`src/rtl/instr_fetch_unit.sv`:
```
// Instruction fetch front end: issues one word fetch at a time to instruction
// memory, buffers returned words with their PC in a small prefetch queue, and
// hands them to decode over a valid/ready handshake. Redirects flush the
// queue and squash an in-flight fetch; a HALT word stops further fetching.
module instr_fetch_unit #(
   parameter int ADDR_W   = 12,
   parameter int DATA_W   = 32,
   parameter int DEPTH    = 4,
   parameter int RESET_PC = 0
) (
   input  logic              clk,
   input  logic              reset_n,
   output logic              mem_req,
   output logic [ADDR_W-1:0] mem_addr,
   input  logic              mem_ack,
   input  logic [DATA_W-1:0] mem_rdata,
   output logic              instr_valid,
   input  logic              instr_ready,
   output logic [DATA_W-1:0] instr_out,
   output logic [ADDR_W-1:0] instr_pc,
   input  logic              redirect,
   input  logic [ADDR_W-1:0] redirect_pc,
   output logic              halted
);

   localparam int PTR_W = $clog2(DEPTH);
   localparam int CNT_W = PTR_W + 1;
   localparam logic [CNT_W-1:0]  FULL_CNT   = CNT_W'(DEPTH);
   localparam logic [ADDR_W-1:0] RESET_ADDR = ADDR_W'(RESET_PC);
   localparam logic [3:0]        HALT_OPC   = 4'b1000;

   typedef enum logic [1:0] {
      ST_IDLE,
      ST_WAIT,
      ST_HALT
   } state_t;

   state_t            state_q, state_d;
   logic [ADDR_W-1:0] fetch_pc_q, fetch_pc_d;
   logic [ADDR_W-1:0] req_addr_q, req_addr_d;
   logic              squash_q, squash_d;
   logic              halted_q, halted_d;
   logic [PTR_W-1:0]  wr_ptr_q, wr_ptr_d;
   logic [PTR_W-1:0]  rd_ptr_q, rd_ptr_d;
   logic [CNT_W-1:0]  count_q, count_d;

   // Queue storage is data only; its contents are meaningless while count is 0.
   logic [DATA_W-1:0] word_q [DEPTH];
   logic [ADDR_W-1:0] pc_q   [DEPTH];

   logic xfer;
   logic push;
   logic pop;
   logic is_halt;

   // A fetch completes on ack while waiting; the word is kept only if it was
   // not squashed by an earlier redirect and no redirect arrives this cycle.
   assign xfer    = (state_q == ST_WAIT) && mem_ack;
   assign push    = xfer && !squash_q && !redirect;
   assign pop     = (count_q != '0) && instr_ready;
   assign is_halt = (mem_rdata[DATA_W-1 -: 4] == HALT_OPC);

   // Fetch FSM: next state, fetch PC, request address, squash and halt flags.
   always_comb begin
      state_d    = state_q;
      fetch_pc_d = fetch_pc_q;
      req_addr_d = req_addr_q;
      squash_d   = squash_q;
      halted_d   = halted_q;
      case (state_q)
         ST_IDLE: begin
            // Count excludes nothing in flight here, so count < DEPTH
            // guarantees the returning word has a free slot.
            if (redirect) begin
               fetch_pc_d = redirect_pc;
            end else if (count_q < FULL_CNT) begin
               state_d    = ST_WAIT;
               req_addr_d = fetch_pc_q;
            end
         end
         ST_WAIT: begin
            if (mem_ack) begin
               squash_d = 1'b0;
               state_d  = ST_IDLE;
               if (redirect) begin
                  fetch_pc_d = redirect_pc;
               end else if (!squash_q) begin
                  fetch_pc_d = fetch_pc_q + ADDR_W'(1);
                  if (is_halt) begin
                     state_d  = ST_HALT;
                     halted_d = 1'b1;
                  end
               end
            end else if (redirect) begin
               // The request cannot be withdrawn: keep it on the bus and
               // throw its data away when it finally returns.
               squash_d   = 1'b1;
               fetch_pc_d = redirect_pc;
            end
         end
         ST_HALT: begin
            if (redirect) begin
               state_d    = ST_IDLE;
               halted_d   = 1'b0;
               fetch_pc_d = redirect_pc;
            end
         end
         default: begin
            state_d = ST_IDLE;
         end
      endcase
   end

   // Queue pointers and occupancy; a redirect empties the queue outright.
   always_comb begin
      wr_ptr_d = wr_ptr_q;
      rd_ptr_d = rd_ptr_q;
      count_d  = count_q;
      if (redirect) begin
         wr_ptr_d = '0;
         rd_ptr_d = '0;
         count_d  = '0;
      end else begin
         if (push) wr_ptr_d = wr_ptr_q + PTR_W'(1);
         if (pop)  rd_ptr_d = rd_ptr_q + PTR_W'(1);
         case ({push, pop})
            2'b10:   count_d = count_q + CNT_W'(1);
            2'b01:   count_d = count_q - CNT_W'(1);
            default: count_d = count_q;
         endcase
      end
   end

   // Control state registers with asynchronous active-low reset.
   always_ff @(posedge clk or negedge reset_n) begin
      if (!reset_n) begin
         state_q    <= ST_IDLE;
         fetch_pc_q <= RESET_ADDR;
         req_addr_q <= RESET_ADDR;
         squash_q   <= 1'b0;
         halted_q   <= 1'b0;
         wr_ptr_q   <= '0;
         rd_ptr_q   <= '0;
         count_q    <= '0;
      end else begin
         state_q    <= state_d;
         fetch_pc_q <= fetch_pc_d;
         req_addr_q <= req_addr_d;
         squash_q   <= squash_d;
         halted_q   <= halted_d;
         wr_ptr_q   <= wr_ptr_d;
         rd_ptr_q   <= rd_ptr_d;
         count_q    <= count_d;
      end
   end

   // Capture the returned word and the address it was fetched from.
   always_ff @(posedge clk) begin
      if (push) begin
         word_q[wr_ptr_q] <= mem_rdata;
         pc_q[wr_ptr_q]   <= req_addr_q;
      end
   end

   assign mem_req     = (state_q == ST_WAIT);
   assign mem_addr    = req_addr_q;
   assign instr_valid = (count_q != '0);
   assign instr_out   = word_q[rd_ptr_q];
   assign instr_pc    = pc_q[rd_ptr_q];
   assign halted      = halted_q;

endmodule

```
`config.mk`:
```
export PLATFORM = ihp-sg13g2
export DESIGN_NAME = instr_fetch_unit
export DESIGN_NICKNAME = d
export VERILOG_FILES = /design/src/rtl/instr_fetch_unit.sv
export SDC_FILE = /design/constraint.sdc
export NUM_CORES = 1
export LEC_CHECK = 0
export ABC_CLOCK_PERIOD_IN_PS = 1300
export BUFFER_PORTS_ARGS = -buffer_cell sg13g2_buf_2
export CORE_MARGIN = 22
export CORE_UTILIZATION = 53
export CTS_CLUSTER_SIZE = 4
export DETAILED_ROUTE_END_ITERATION = 7
export MAX_ROUTING_LAYER = Metal4
export PLACE_DENSITY = 0.77
export SYNTH_ARGS = -nofsm -noshare
export SYNTH_HDL_FRONTEND = slang
export SYNTH_SLANG_ARGS = --single-unit
```
`constraint.sdc`:
```
create_clock -name clk -period 1.3 [get_ports clk]
set_clock_uncertainty 0.2 [all_clocks]
set_input_delay 0.065 -clock clk [delete_from_list [all_inputs] [get_ports clk]]
set_output_delay 0.065 -clock clk [all_outputs]
set_load 0.02 [all_outputs]
```
==> flow_summary_export.csv, run 1 <==
group,metric,value,unit
status,status,"finished, violations left",
status,violations,"setup timing",
die,core-area,33200,µm²
power_and_ir_drop,leakage,767,nW
cells_and_area,layout.nets,1138,
synthesis,netlist_area,17800,µm²
die,ioPinCount,108,
power_and_ir_drop,p_seq_frac,0.460,
setup_path,r2r_start,"state_q[0]",
synthesis,synthTopCellsByArea,"dfrbpq_1 58%, mux2_1 20%, mux4_1 9.4%",
sta,relSlewSlack,0.911,
clocking,tritoncts,"done",
cells_and_area,instances_no_fill,1091,
clocking,cts-buffers-inserted,62,
place,place_congestion,0.627,
die,initial_core_util,0.535,
setup_path,cpPeakStageDelay,180,ps
die,rows,48,
synthesis,synthFlopType,"dfrbpq_1",
global_route,grt_pass1_wl,50100,µm
job,maxCapViolations,0,
sta,slew_violations,0,
global_route,grt_max_degree,9,
detailed_routing,wirelength,32300,µm
synthesis,synth_seq_cells,211,
setup_path,cp_cell_sequence,"nand3b_1 -> buf_1 -> nor3_2 -> nand3_1 -> buf_8 -> buf_16 -> buf_16 -> mux2_1",
setup_path,critPathCaptureType,"register",
sta,setup_ws,-142,ps
power_and_ir_drop,ir_drop,25.4,mV
sta,grt_setup_unrepaired,"yes",
power_and_ir_drop,power_frac_comb,0.167,
clocking,root_buffer,"buf_8",
power_and_ir_drop,p_clk_frac,0.374,
synthesis,ys_types,34,
detailed_routing,drc,0,
hold_path,whs_path_depth,6,
detailed_routing,dr_total_vias,6120,
setup_path,crit_path_max_fanout,8,
clocking,cts.clk_slew.worst_paths,20,ps
setup_path,r2r_cells,8,
detailed_routing,wl_metal3,13800,µm
die,die_h,227,µm
die,die_area,51600,µm²
setup_path,cp.arrival,1430,ps
place,port-buffer-count,107,
detailed_routing,drtIter0Drc,245,
cells_and_area,n_antenna_cell,0,
place,dp_hpwl,22000,µm
cells_and_area,n_fill_cell,1158,
die,n_tap_cell,0,
setup_path,cpMostUsedCell,"buf_16",
sta,drv_fanout,0,
sta,fin_crit_sh,1.11,
synthesis,yosysSeqAreaShare,0.582,
die,die_w,227,µm
detailed_routing,wl_per_cell,29.6,µm
setup_path,required,1290,ps
setup_path,timing.rr.end,"word_q[1][26]",
setup_path,cpMaxStageDelayCell,"dfrbpq_1",
synthesis,postSynthCellCount,624,
place,placed_cell_area,20300,µm²
synthesis,synth_common_cells,"211 x dfrbpq_1, 192 x mux2_1, 44 x mux4_1, 19 x nand2_1, 17 x buf_1",
setup_path,cp-startpoint,"state_q[0]",
detailed_routing,ant_nets,0,
detailed_routing,vias_per_cell,5.61,
setup_path,crit_family,"buffers and inverters",
hold_path,hold_path.class,"input port to register",
sta,fmax,693,MHz
clocking,clock_latency,320,ps
power_and_ir_drop,power_density,964,nW/µm²
setup_path,crit_end,"word_q[1][26]",
sta,worst_pin_slew,223,ps
global_route,grt_overflow,0,
synthesis,synth.yosys.warnings,1,
cells_and_area,multi_input_area,6360,µm²
cells_and_area,drive_above_1_share,0.239,
setup_path,criticalPathCategory,"register to register",
detailed_routing,top_layer_used,"Metal4",
clocking,clockBufferDepth,3,
synthesis,avgSynthCellArea,28.5,µm²
global_route,grt_antenna_before_repair,0,
synthesis,yosysTopAreaCell,"dfrbpq_1",
setup_path,worst-path-stages,8,
power_and_ir_drop,switching_share,0.190,
cells_and_area,final_util,0.768,
sta,hold_violations,0,
power_and_ir_drop,internal-power,19.9,mW
clocking,numClockSinks,211,
cells_and_area,design_area,25500,µm²
setup_path,start_kind,"register",
sta,setup_viol,220,
place,dp_cells,955,
cells_and_area,register_area,10300,µm²
synthesis,yosysTopAreaCellShare,0.582,
detailed_routing,dr.pass1.iters,4,
sta,period_needed,1440,ps
setup_path,r2r_setup_slack,-140,ps
synthesis,yosysMostFrequentCell,"dfrbpq_1",
global_route,grt_usage,0.116,
power_and_ir_drop,p_switching,4.67,mW
setup_path,critPathBufInv,4,
detailed_routing,wl_metal2,18000,µm
global_route,first_global_vias,6945,
clocking,h-tree-depth,3,
detailed_routing,wl_metal4,512,µm
cells_and_area,syn_to_final_growth,43.4,%
routing by layer:
metal,vias up,global-route usage
Metal1,3286,-
Metal2,2774,0.209
Metal3,60,0.134
Metal4,0,0.000858
Metal5,-,-
layout make-up:
class | count | share of cell area
sequential | 211 | 0.406
multi-input combinational | 356 | 0.250
timing repair buffer | 272 | 0.184
clock buffer | 65 | 0.108
tie | 176 | 0.0501
inverter | 10 | 0.00214
clock inverter | 1 | 0.000214
cells in the final DEF, fill, tap and decap left out, types with 4 or more instances in the layout:
cell	Yosys	routed
a21oi_1	11	10
nand2_2	1	4
nor3_2	1	5
nand2_1	19	16
nand3_1	8	8
mux2_1	192	192
inv_1	10	11
tiehi	1	176
nand4_1	4	4
dfrbpq_1	211	209
buf_4	2	6
buf_1	17	43
nand2b_1	8	8
buf_2	6	100
buf_16	16	94
nor2_1	11	11
mux4_1	44	44
buf_8	5	46
dlygate4sd3_1	0	48
nor3_1	8	4
o21ai_1	16	16
a22oi_1	6	6
metrics by stage:
stage	power [mW]	setup TNS [ps]	worst slack, ps	hold WS, ps
floorplan	13.5	-14410	-91.2	-63.4
global placement	14.7	-8750	-98.1	72.0
detailed placement	14.8	-9920	-112	74.7
CTS	24.5	-12950	-111	-0.814
global route	25.3	-27730	-190	16.0
finish	24.6	-14200	-142	6.25
cells by family (layout without fill, tap and decap cells):
group | Yosys count | after routing | share of synthesized area
XOR/XNOR | 5 | 5 | 0.00409
AO/OA/AOI/OAI | 38 | 38 | 0.0212
flip-flops | 211 | 211 | 0.582
multiplexers | 236 | 236 | 0.291
AND/OR/NAND/NOR | 77 | 77 | 0.0396
buffers and inverters | 56 | 348 | 0.0622
other | 1 | 176 | 0.000409
flip-flops by register name, indices dropped and copies added (netlist names), 2 cells and up:
signal	flops
fetch_pc_q	12
count_q	3
wr_ptr_q	2
rd_ptr_q	2
pc_q	48
state_q	2
word_q	128
mem_addr	12
worst min-delay path by stage:
stage / startpoint / end / slack (ps)
2_1_floorplan: mem_ack / squash_q / -60
3_3_place_gp: reset_n / fetch_pc_q[6] / 70
3_5_place_dp: redirect_pc[4] / fetch_pc_q[4] / 70
4_1_cts: mem_ack / count_q[2] / -0.8
5_1_grt: mem_ack / count_q[2] / 20
6_report: mem_ack / count_q[2] / 6
timing repair:
item	CTS	global route
resized for setup	76	33
setup buffers	16	9
hold buffers	48	0
endpoints found under the hold margin	169	0
setup endpoints to repair	217	231
pin swaps	3	5
worst min-delay path, stage by stage:
cell,delay (ps)
buf_2,70
nand3b_1,70
nor2_2,50
buf_1,130
a21oi_1,70
nor4_1,50
power groups by stage:
stage	clock, mW	sequential [mW]	combinational (mW)
CTS	9.24	11.3	3.93
global placement	0	11.3	3.41
finish	9.18	11.3	4.10
global route	9.52	11.4	4.38
floorplan	0	11.2	2.30
detailed placement	0	11.4	3.45
Note: power is estimated with default switching activity, not from simulation.
==> run 2: changes to the inputs <==
--- a/config.mk
+++ b/config.mk
@@ -5,12 +5,14 @@
 export SDC_FILE = /design/constraint.sdc
 export NUM_CORES = 1
 export LEC_CHECK = 0
-export ABC_CLOCK_PERIOD_IN_PS = 1300
+export ABC_CLOCK_PERIOD_IN_PS = 1550
 export BUFFER_PORTS_ARGS = -buffer_cell sg13g2_buf_2
 export CORE_MARGIN = 22
-export CORE_UTILIZATION = 53
+export CORE_UTILIZATION = 55
+export CTS_BUF_LIST = sg13g2_buf_2 sg13g2_buf_4 sg13g2_buf_8
 export CTS_CLUSTER_SIZE = 4
 export DETAILED_ROUTE_END_ITERATION = 7
+export GPL_TIMING_DRIVEN = 0
 export MAX_ROUTING_LAYER = Metal4
 export PLACE_DENSITY = 0.77
 export SYNTH_ARGS = -nofsm -noshare
==> constraint.sdc (replaced) <==
create_clock -name clk -period 1.55 [get_ports clk]
set_clock_uncertainty 0.2 [all_clocks]
set_input_delay 0.0775 -clock clk [delete_from_list [all_inputs] [get_ports clk]]
set_output_delay 0.0775 -clock clk [all_outputs]
set_load 0.02 [all_outputs]
==> run 2 against run 1 <==
Sequential power down 16%. Critical path type unchanged. Power decreased by 30%. Wire length up 0.58%. Die area fell by 2.9%. The run now ends clean. Setup slack improved by 190 ps. Largest power group unchanged.
==> flow_summary_export.csv, run 2 (same netlist as run 1, synthesis figures left out) <==
group,metric,value,unit
status,status,"complete, no violations",
sta,hold_violations,0,
setup_path,start_kind,"register",
global_route,grt-busiest-layer,"Metal2",
setup_path,required,1520,ps
cells_and_area,instances_no_fill,1078,
sta,grt_setup_unrepaired,"yes",
place,place_congestion,0.659,
detailed_routing,wl_metal3,14800,µm
setup_path,cpPeakStageDelay,190,ps
cells_and_area,mostFrequentLayoutCell,"dfrbpq_1",
sta,fin_crit_sh,0.969,
die,die_h,224,µm
cells_and_area,drive_above_1_share,0.232,
global_route,grt_max_degree,9,
setup_path,cpMaxStageDelayCell,"dfrbpq_2",
power_and_ir_drop,total_power,17.2,mW
setup_path,r2r_cells,9,
die,initial_core_util,0.557,
setup_path,crit_family,"simple AND/OR/NAND/NOR gates",
clocking,numClockSinks,211,
cells_and_area,layout_common_cells,"208 x dfrbpq_1, 192 x mux2_1, 176 x tiehi",
detailed_routing,wl_metal2,17400,µm
detailed_routing,wl_metal4,306,µm
detailed_routing,drtIter0Drc,216,
setup_path,crit_path_max_fanout,8,
detailed_routing,wl_per_cell,30.2,µm
detailed_routing,vias_per_cell,5.63,
cells_and_area,largest_register,"word_q",
sta,fmax,666,MHz
die,ioPinCount,108,
setup_path,worst-path-stages,9,
setup_path,crit_end,"fetch_pc_q[11]",
cells_and_area,largest_registers,"word_q x128, pc_q x48",
clocking,clock_latency,290,ps
hold_path,hold_path.class,"input port to register",
power_and_ir_drop,power_density,728,nW/µm²
global_route,use_metal3,0.138,
die,core-area,31900,µm²
clocking,clockBufferDepth,3,
cells_and_area,design_area,23600,µm²
die,die_w,224,µm
sta,worst_pin_slew,367,ps
global_route,grt_overflow,0,
detailed_routing,dr.pass1.iters,4,
global_route,grt_antenna_before_repair,0,
sta,drv_fanout,0,
clocking,tritoncts,"done",
sta,slew_violations,0,
setup_path,cp.arrival,1470,ps
setup_path,cp_cell_sequence,"nand3b_1 -> buf_4 -> buf_2 -> nor3_1 -> buf_2 -> buf_4 -> nand4_1 -> o21ai_1 -> nand2b_1",
setup_path,critPathBufInv,4,
detailed_routing,ant_nets,0,
sta,setup_viol,0,
clocking,cts-buffers-inserted,62,
power_and_ir_drop,leakage,742,nW
detailed_routing,wirelength,32500,µm
cells_and_area,syn_to_final_growth,33.1,%
global_route,first_global_vias,6888,
setup_path,timing.rr.end,"fetch_pc_q[11]",
cells_and_area,largest_register_ffs,128,
clocking,cts.clk_slew.worst_paths,20,ps
setup_path,r2r_start,"state_q[1]",
setup_path,criticalPathCategory,"register to register",
die,n_tap_cell,0,
clocking,h-tree-depth,3,
sta,relSlewSlack,0.853,
die,rows,47,
place,placed_cell_area,20300,µm²
cells_and_area,layout.nets,1125,
setup_path,r2r_setup_slack,50,ps
setup_path,cp-startpoint,"state_q[1]",
place,dp_hpwl,23100,µm
global_route,grt_pass1_wl,49600,µm
die,die_area,50000,µm²
sta,period_needed,1500,ps
place,port-buffer-count,106,
cells_and_area,n_antenna_cell,0,
detailed_routing,drc,0,
global_route,grt_util_metal4,0.00210,
global_route,grt_use_metal2,0.209,
clocking,root_buffer,"buf_8",
place,dp_cells,945,
detailed_routing,dr_total_vias,6070,
global_route,grt_usage,0.118,
power_and_ir_drop,ir_drop,6.41,mV
setup_path,critPathCaptureType,"register",
job,maxCapViolations,0,
[run 2: changes by cell type in the layout (fill, tap and decap cells not counted), moves of 2 or more]
cell     previous run  this run
nand2_1            16        18
buf_8              46        88
nor3_2              5         3
nand2_2             4         2
buf_2             100       114
nor3_1              4         6
buf_4               6         8
buf_1              43        36
buf_16             94        30
[run 2: area by class of cell]
cell class | instances | area (µm²)
sequential | 211 | 10300
fill | 1204 | 8250
multi-input combinational | 356 | 6330
timing repair buffer | 216 | 3050
clock buffer | 65 | 1530
tie | 176 | 1280
buffer | 43 | 1050
inverter | 10 | 54.4
clock inverter | 1 | 5.44
[run 2: tightest hold or removal path, stage by stage]
cell      delay, ps
buf_2            70
nand2_1          40
o21ai_1          50
buf_1           120
nand2b_1         60
o21ai_1          50
a21oi_1          40
[run 2: worst min-delay path by stage]
| stage | startpoint | to | slack, ps | cells after the start |
|---|---|---|---|---|
| final | mem_ack | fetch_pc_q[5] | 90 | 7 |
| after global routing | mem_ack | fetch_pc_q[5] | 90 | 7 |
| after CTS | mem_ack | fetch_pc_q[5] | 60 | 7 |
| after detailed placement | mem_ack | squash_q | 60 | 2 |
| after global placement | mem_ack | squash_q | 60 | 2 |
| after floorplan | mem_ack | squash_q | -50 | 1 |
[run 2: per-stage QoR]
| step | setup slack (ps) | hold WS [ps] | TNS [ps] | utilization |
|---|---|---|---|---|
| global route | -28.1 | 88.3 | -385 | 0.741 |
| detailed placement | -653 | 62.6 | -77610 | 0.636 |
| CTS | -23.6 | 57.6 | -368 | 0.736 |
| floorplan | 116 | -50.9 | 0 | - |
| finish | 48.4 | 87.4 | 0 | 0.741 |
| global placement | -99.7 | 56.8 | -2530 | 0.627 |
[run 2: routing by layer]
layer	up-vias	part of all wire
Metal1	3250	-
Metal5	-	0
Metal3	61	0.45
Metal4	0	0.0094
Metal2	2759	0.54
[run 2: power by group]
group	total, mW	internal [mW]	switching, mW
registers	9.44	8.97	0.474
clock network	4.73	3.06	1.66
logic	3.05	1.78	1.27
[run 2: repair_timing]
item	CTS	global route
endpoints found under the hold margin	151	0
setup endpoints to repair	209	189
setup buffers	21	4
hold buffers	48	0
resized for setup	105	19
pin swaps	5	5
==> run 3: changes to the inputs <==
==> config.mk (replaced) <==
export PLATFORM = ihp-sg13g2
export DESIGN_NAME = instr_fetch_unit
export DESIGN_NICKNAME = d
export VERILOG_FILES = /design/src/rtl/instr_fetch_unit.sv
export SDC_FILE = /design/constraint.sdc
export NUM_CORES = 1
export LEC_CHECK = 0
export ABC_CLOCK_PERIOD_IN_PS = 1300
export BUFFER_PORTS_ARGS = -buffer_cell sg13g2_buf_2
export CORE_MARGIN = 20
export CORE_UTILIZATION = 54
export CTS_BUF_LIST = sg13g2_buf_2 sg13g2_buf_4 sg13g2_buf_8
export CTS_CLUSTER_SIZE = 4
export DETAILED_ROUTE_END_ITERATION = 7
export GPL_TIMING_DRIVEN = 0
export MAX_ROUTING_LAYER = Metal4
export PLACE_DENSITY = 0.79
export SYNTH_ARGS = -nofsm -noshare
export SYNTH_HDL_FRONTEND = slang
export SYNTH_SLANG_ARGS = --single-unit
==> constraint.sdc (replaced) <==
create_clock -name clk -period 1.3 [get_ports clk]
set_clock_uncertainty 0.2 [all_clocks]
set_input_delay 0.065 -clock clk [delete_from_list [all_inputs] [get_ports clk]]
set_output_delay 0.065 -clock clk [all_outputs]
set_load 0.02 [all_outputs]
==> run 3 against run 2 <==
The run now ends with setup timing unresolved. Combinational power rose by 40%. Fmax decreased by 4.0%. Sequential power is 20% higher. Critical path depth is the same. Clock power up 20%. Sequential share of layout area is 3.0 points lower. Critical path type unchanged.
==> flow_summary_export.csv, run 3 (same netlist as run 1, synthesis figures left out) <==
group,metric,value,unit
power_and_ir_drop,power_frac_comb,0.201,
power_and_ir_drop,p_switching,4.26,mW
global_route,grt_usage,0.128,
clocking,cts.clk_slew.worst_paths,30,ps
clocking,tritoncts,"done",
global_route,grt_overflow,0,
sta,period_needed,1560,ps
sta,worst_pin_slew,336,ps
place,placed_cell_area,20300,µm²
clocking,numClockSinks,211,
status,violations,"setup timing",
power_and_ir_drop,internal-power,17.0,mW
setup_path,required,1270,ps
power_and_ir_drop,p_seq_frac,0.532,
place,dp_hpwl,23000,µm
cells_and_area,largest_register_ffs,128,
clocking,cts-buffers-inserted,62,
cells_and_area,final_util,0.789,
die,die_w,221,µm
sta,slew_violations,0,
sta,drv_fanout,0,
sta,setup_viol,231,
setup_path,crit_path_max_fanout,8,
setup_path,cp.arrival,1540,ps
global_route,grt_antenna_before_repair,0,
hold_path,whs_path_depth,7,
power_and_ir_drop,power_density,838,nW/µm²
place,dp_cells,945,
global_route,grt_max_degree,9,
cells_and_area,largest_register,"word_q",
setup_path,start_kind,"register",
setup_path,criticalPathCategory,"register to register",
power_and_ir_drop,ir_drop,10.6,mV
cells_and_area,syn_to_final_growth,42.8,%
cells_and_area,largest_registers,"word_q x128, pc_q x48",
setup_path,worst-path-stages,9,
place,place_congestion,0.664,
detailed_routing,vias_per_cell,5.64,
sta,timing.hold.ws,47.9,ps
setup_path,cpMaxStageDelayCell,"dfrbpq_2",
setup_path,r2r_cells,9,
detailed_routing,drtIter0Drc,215,
die,ioPinCount,108,
setup_path,critPathBufInv,5,
cells_and_area,layout.nets,1171,
cells_and_area,design_area,25400,µm²
detailed_routing,dr.pass1.iters,4,
sta,grt_setup_unrepaired,"yes",
clocking,h-tree-depth,3,
cells_and_area,mostFrequentLayoutCell,"dfrbpq_1",
power_and_ir_drop,total_power,21.3,mW
sta,fin_crit_sh,1.20,
hold_path,hold_path.class,"input port to register",
setup_path,r2r_setup_slack,-260,ps
die,core-area,32100,µm²
job,maxCapViolations,0,
sta,setup_ws,-265,ps
clocking,clockBufferDepth,3,
clocking,root_buffer,"buf_8",
die,die_area,49000,µm²
cells_and_area,n_antenna_cell,0,
die,die_h,221,µm
setup_path,cpMostUsedCell,"buf_8",
power_and_ir_drop,leakage,705,nW
setup_path,critPathCaptureType,"register",
sta,hold_violations,0,
cells_and_area,layout_common_cells,"208 x dfrbpq_1, 192 x mux2_1, 176 x tiehi",
place,port-buffer-count,106,
sta,relSlewSlack,0.866,
power_and_ir_drop,p_clk_frac,0.267,
die,initial_core_util,0.553,
power_and_ir_drop,switching_share,0.200,
status,status,"finished, violations left",
global_route,first_global_vias,6909,
setup_path,cp_cell_sequence,"nand3b_1 -> buf_4 -> nor3_2 -> nand3_1 -> buf_8 -> buf_1 -> buf_8 -> buf_16 -> mux2_1",
global_route,grt_pass1_wl,51500,µm
detailed_routing,wirelength,34500,µm
cells_and_area,instances_no_fill,1124,
die,rows,47,
clocking,clock_latency,290,ps
place,dp_slack,-873,ps
cells_and_area,drive_above_1_share,0.264,
sta,fmax,639,MHz
detailed_routing,dr_total_vias,6344,
setup_path,crit_family,"buffers and inverters",
detailed_routing,ant_nets,0,
detailed_routing,wl_per_cell,30.7,µm
detailed_routing,drc,0,
die,n_tap_cell,0,
setup_path,cpPeakStageDelay,180,ps
sta,fin_tns_setup,-43390,ps
## run 3: cell count changes in the layout (fill, tap and decap cells not counted), sizes merged
cell,change
buf,+46
## run 3: worst min-delay path: cells and delay by family
family                 cells  cell delay [ps]
AOI/OAI and AO/OA          3              160
buffers and inverters      2              160
and+or+nand+nor            2               80
## run 3: path summary, 6_finish.rpt
path	to	from
min reg2reg	word_q[3][31]	word_q[3][31]
max reg2reg	pc_q[1][11]	state_q[1]
min	fetch_pc_q[2]	mem_ack
min in group asynchronous	squash_q	reset_n
max in group asynchronous	mem_addr[2]	reset_n
max	pc_q[1][11]	state_q[1]
## run 3: power groups by stage
stage          registers (mW)  clock network, mW  logic [mW]
2_1_floorplan            11.2                  0        2.30
3_3_place_gp             11.3                  0        3.37
3_5_place_dp             11.3                  0        3.43
4_1_cts                  11.3               5.66        4.22
5_1_grt                  11.4               6.01        4.55
6_report                 11.3               5.67        4.28
## run 3: cell type report
type                    instances  area [µm²]
flip-flops and latches        211       10300
fillers                      1093        6790
multi-input cells             356        6360
repair buffers                267        4770
clock buffers                  65        1530
tie cells                     176        1280
plain buffers                  38        1020
inverters                      10        56.2
clock inverters                 1        5.44
## run 3: metal layers
layer | GRT usage | routed length, µm | part of all wire | up-vias
Metal1 | - | - | - | 3350
Metal3 | 0.144 | 14800 | 0.43 | 110
Metal5 | - | 0 | 0 | -
Metal4 | 0.00118 | 615 | 0.018 | 0
Metal2 | 0.233 | 19100 | 0.55 | 2884
## run 3: timing repair
item                                    CTS  global route
endpoints found under the setup margin  240           247
pin swaps                                11            11
setup buffers                            49            27
hold endpoints to repair                158             0
hold buffers                             48             0
resized for setup                       196            39
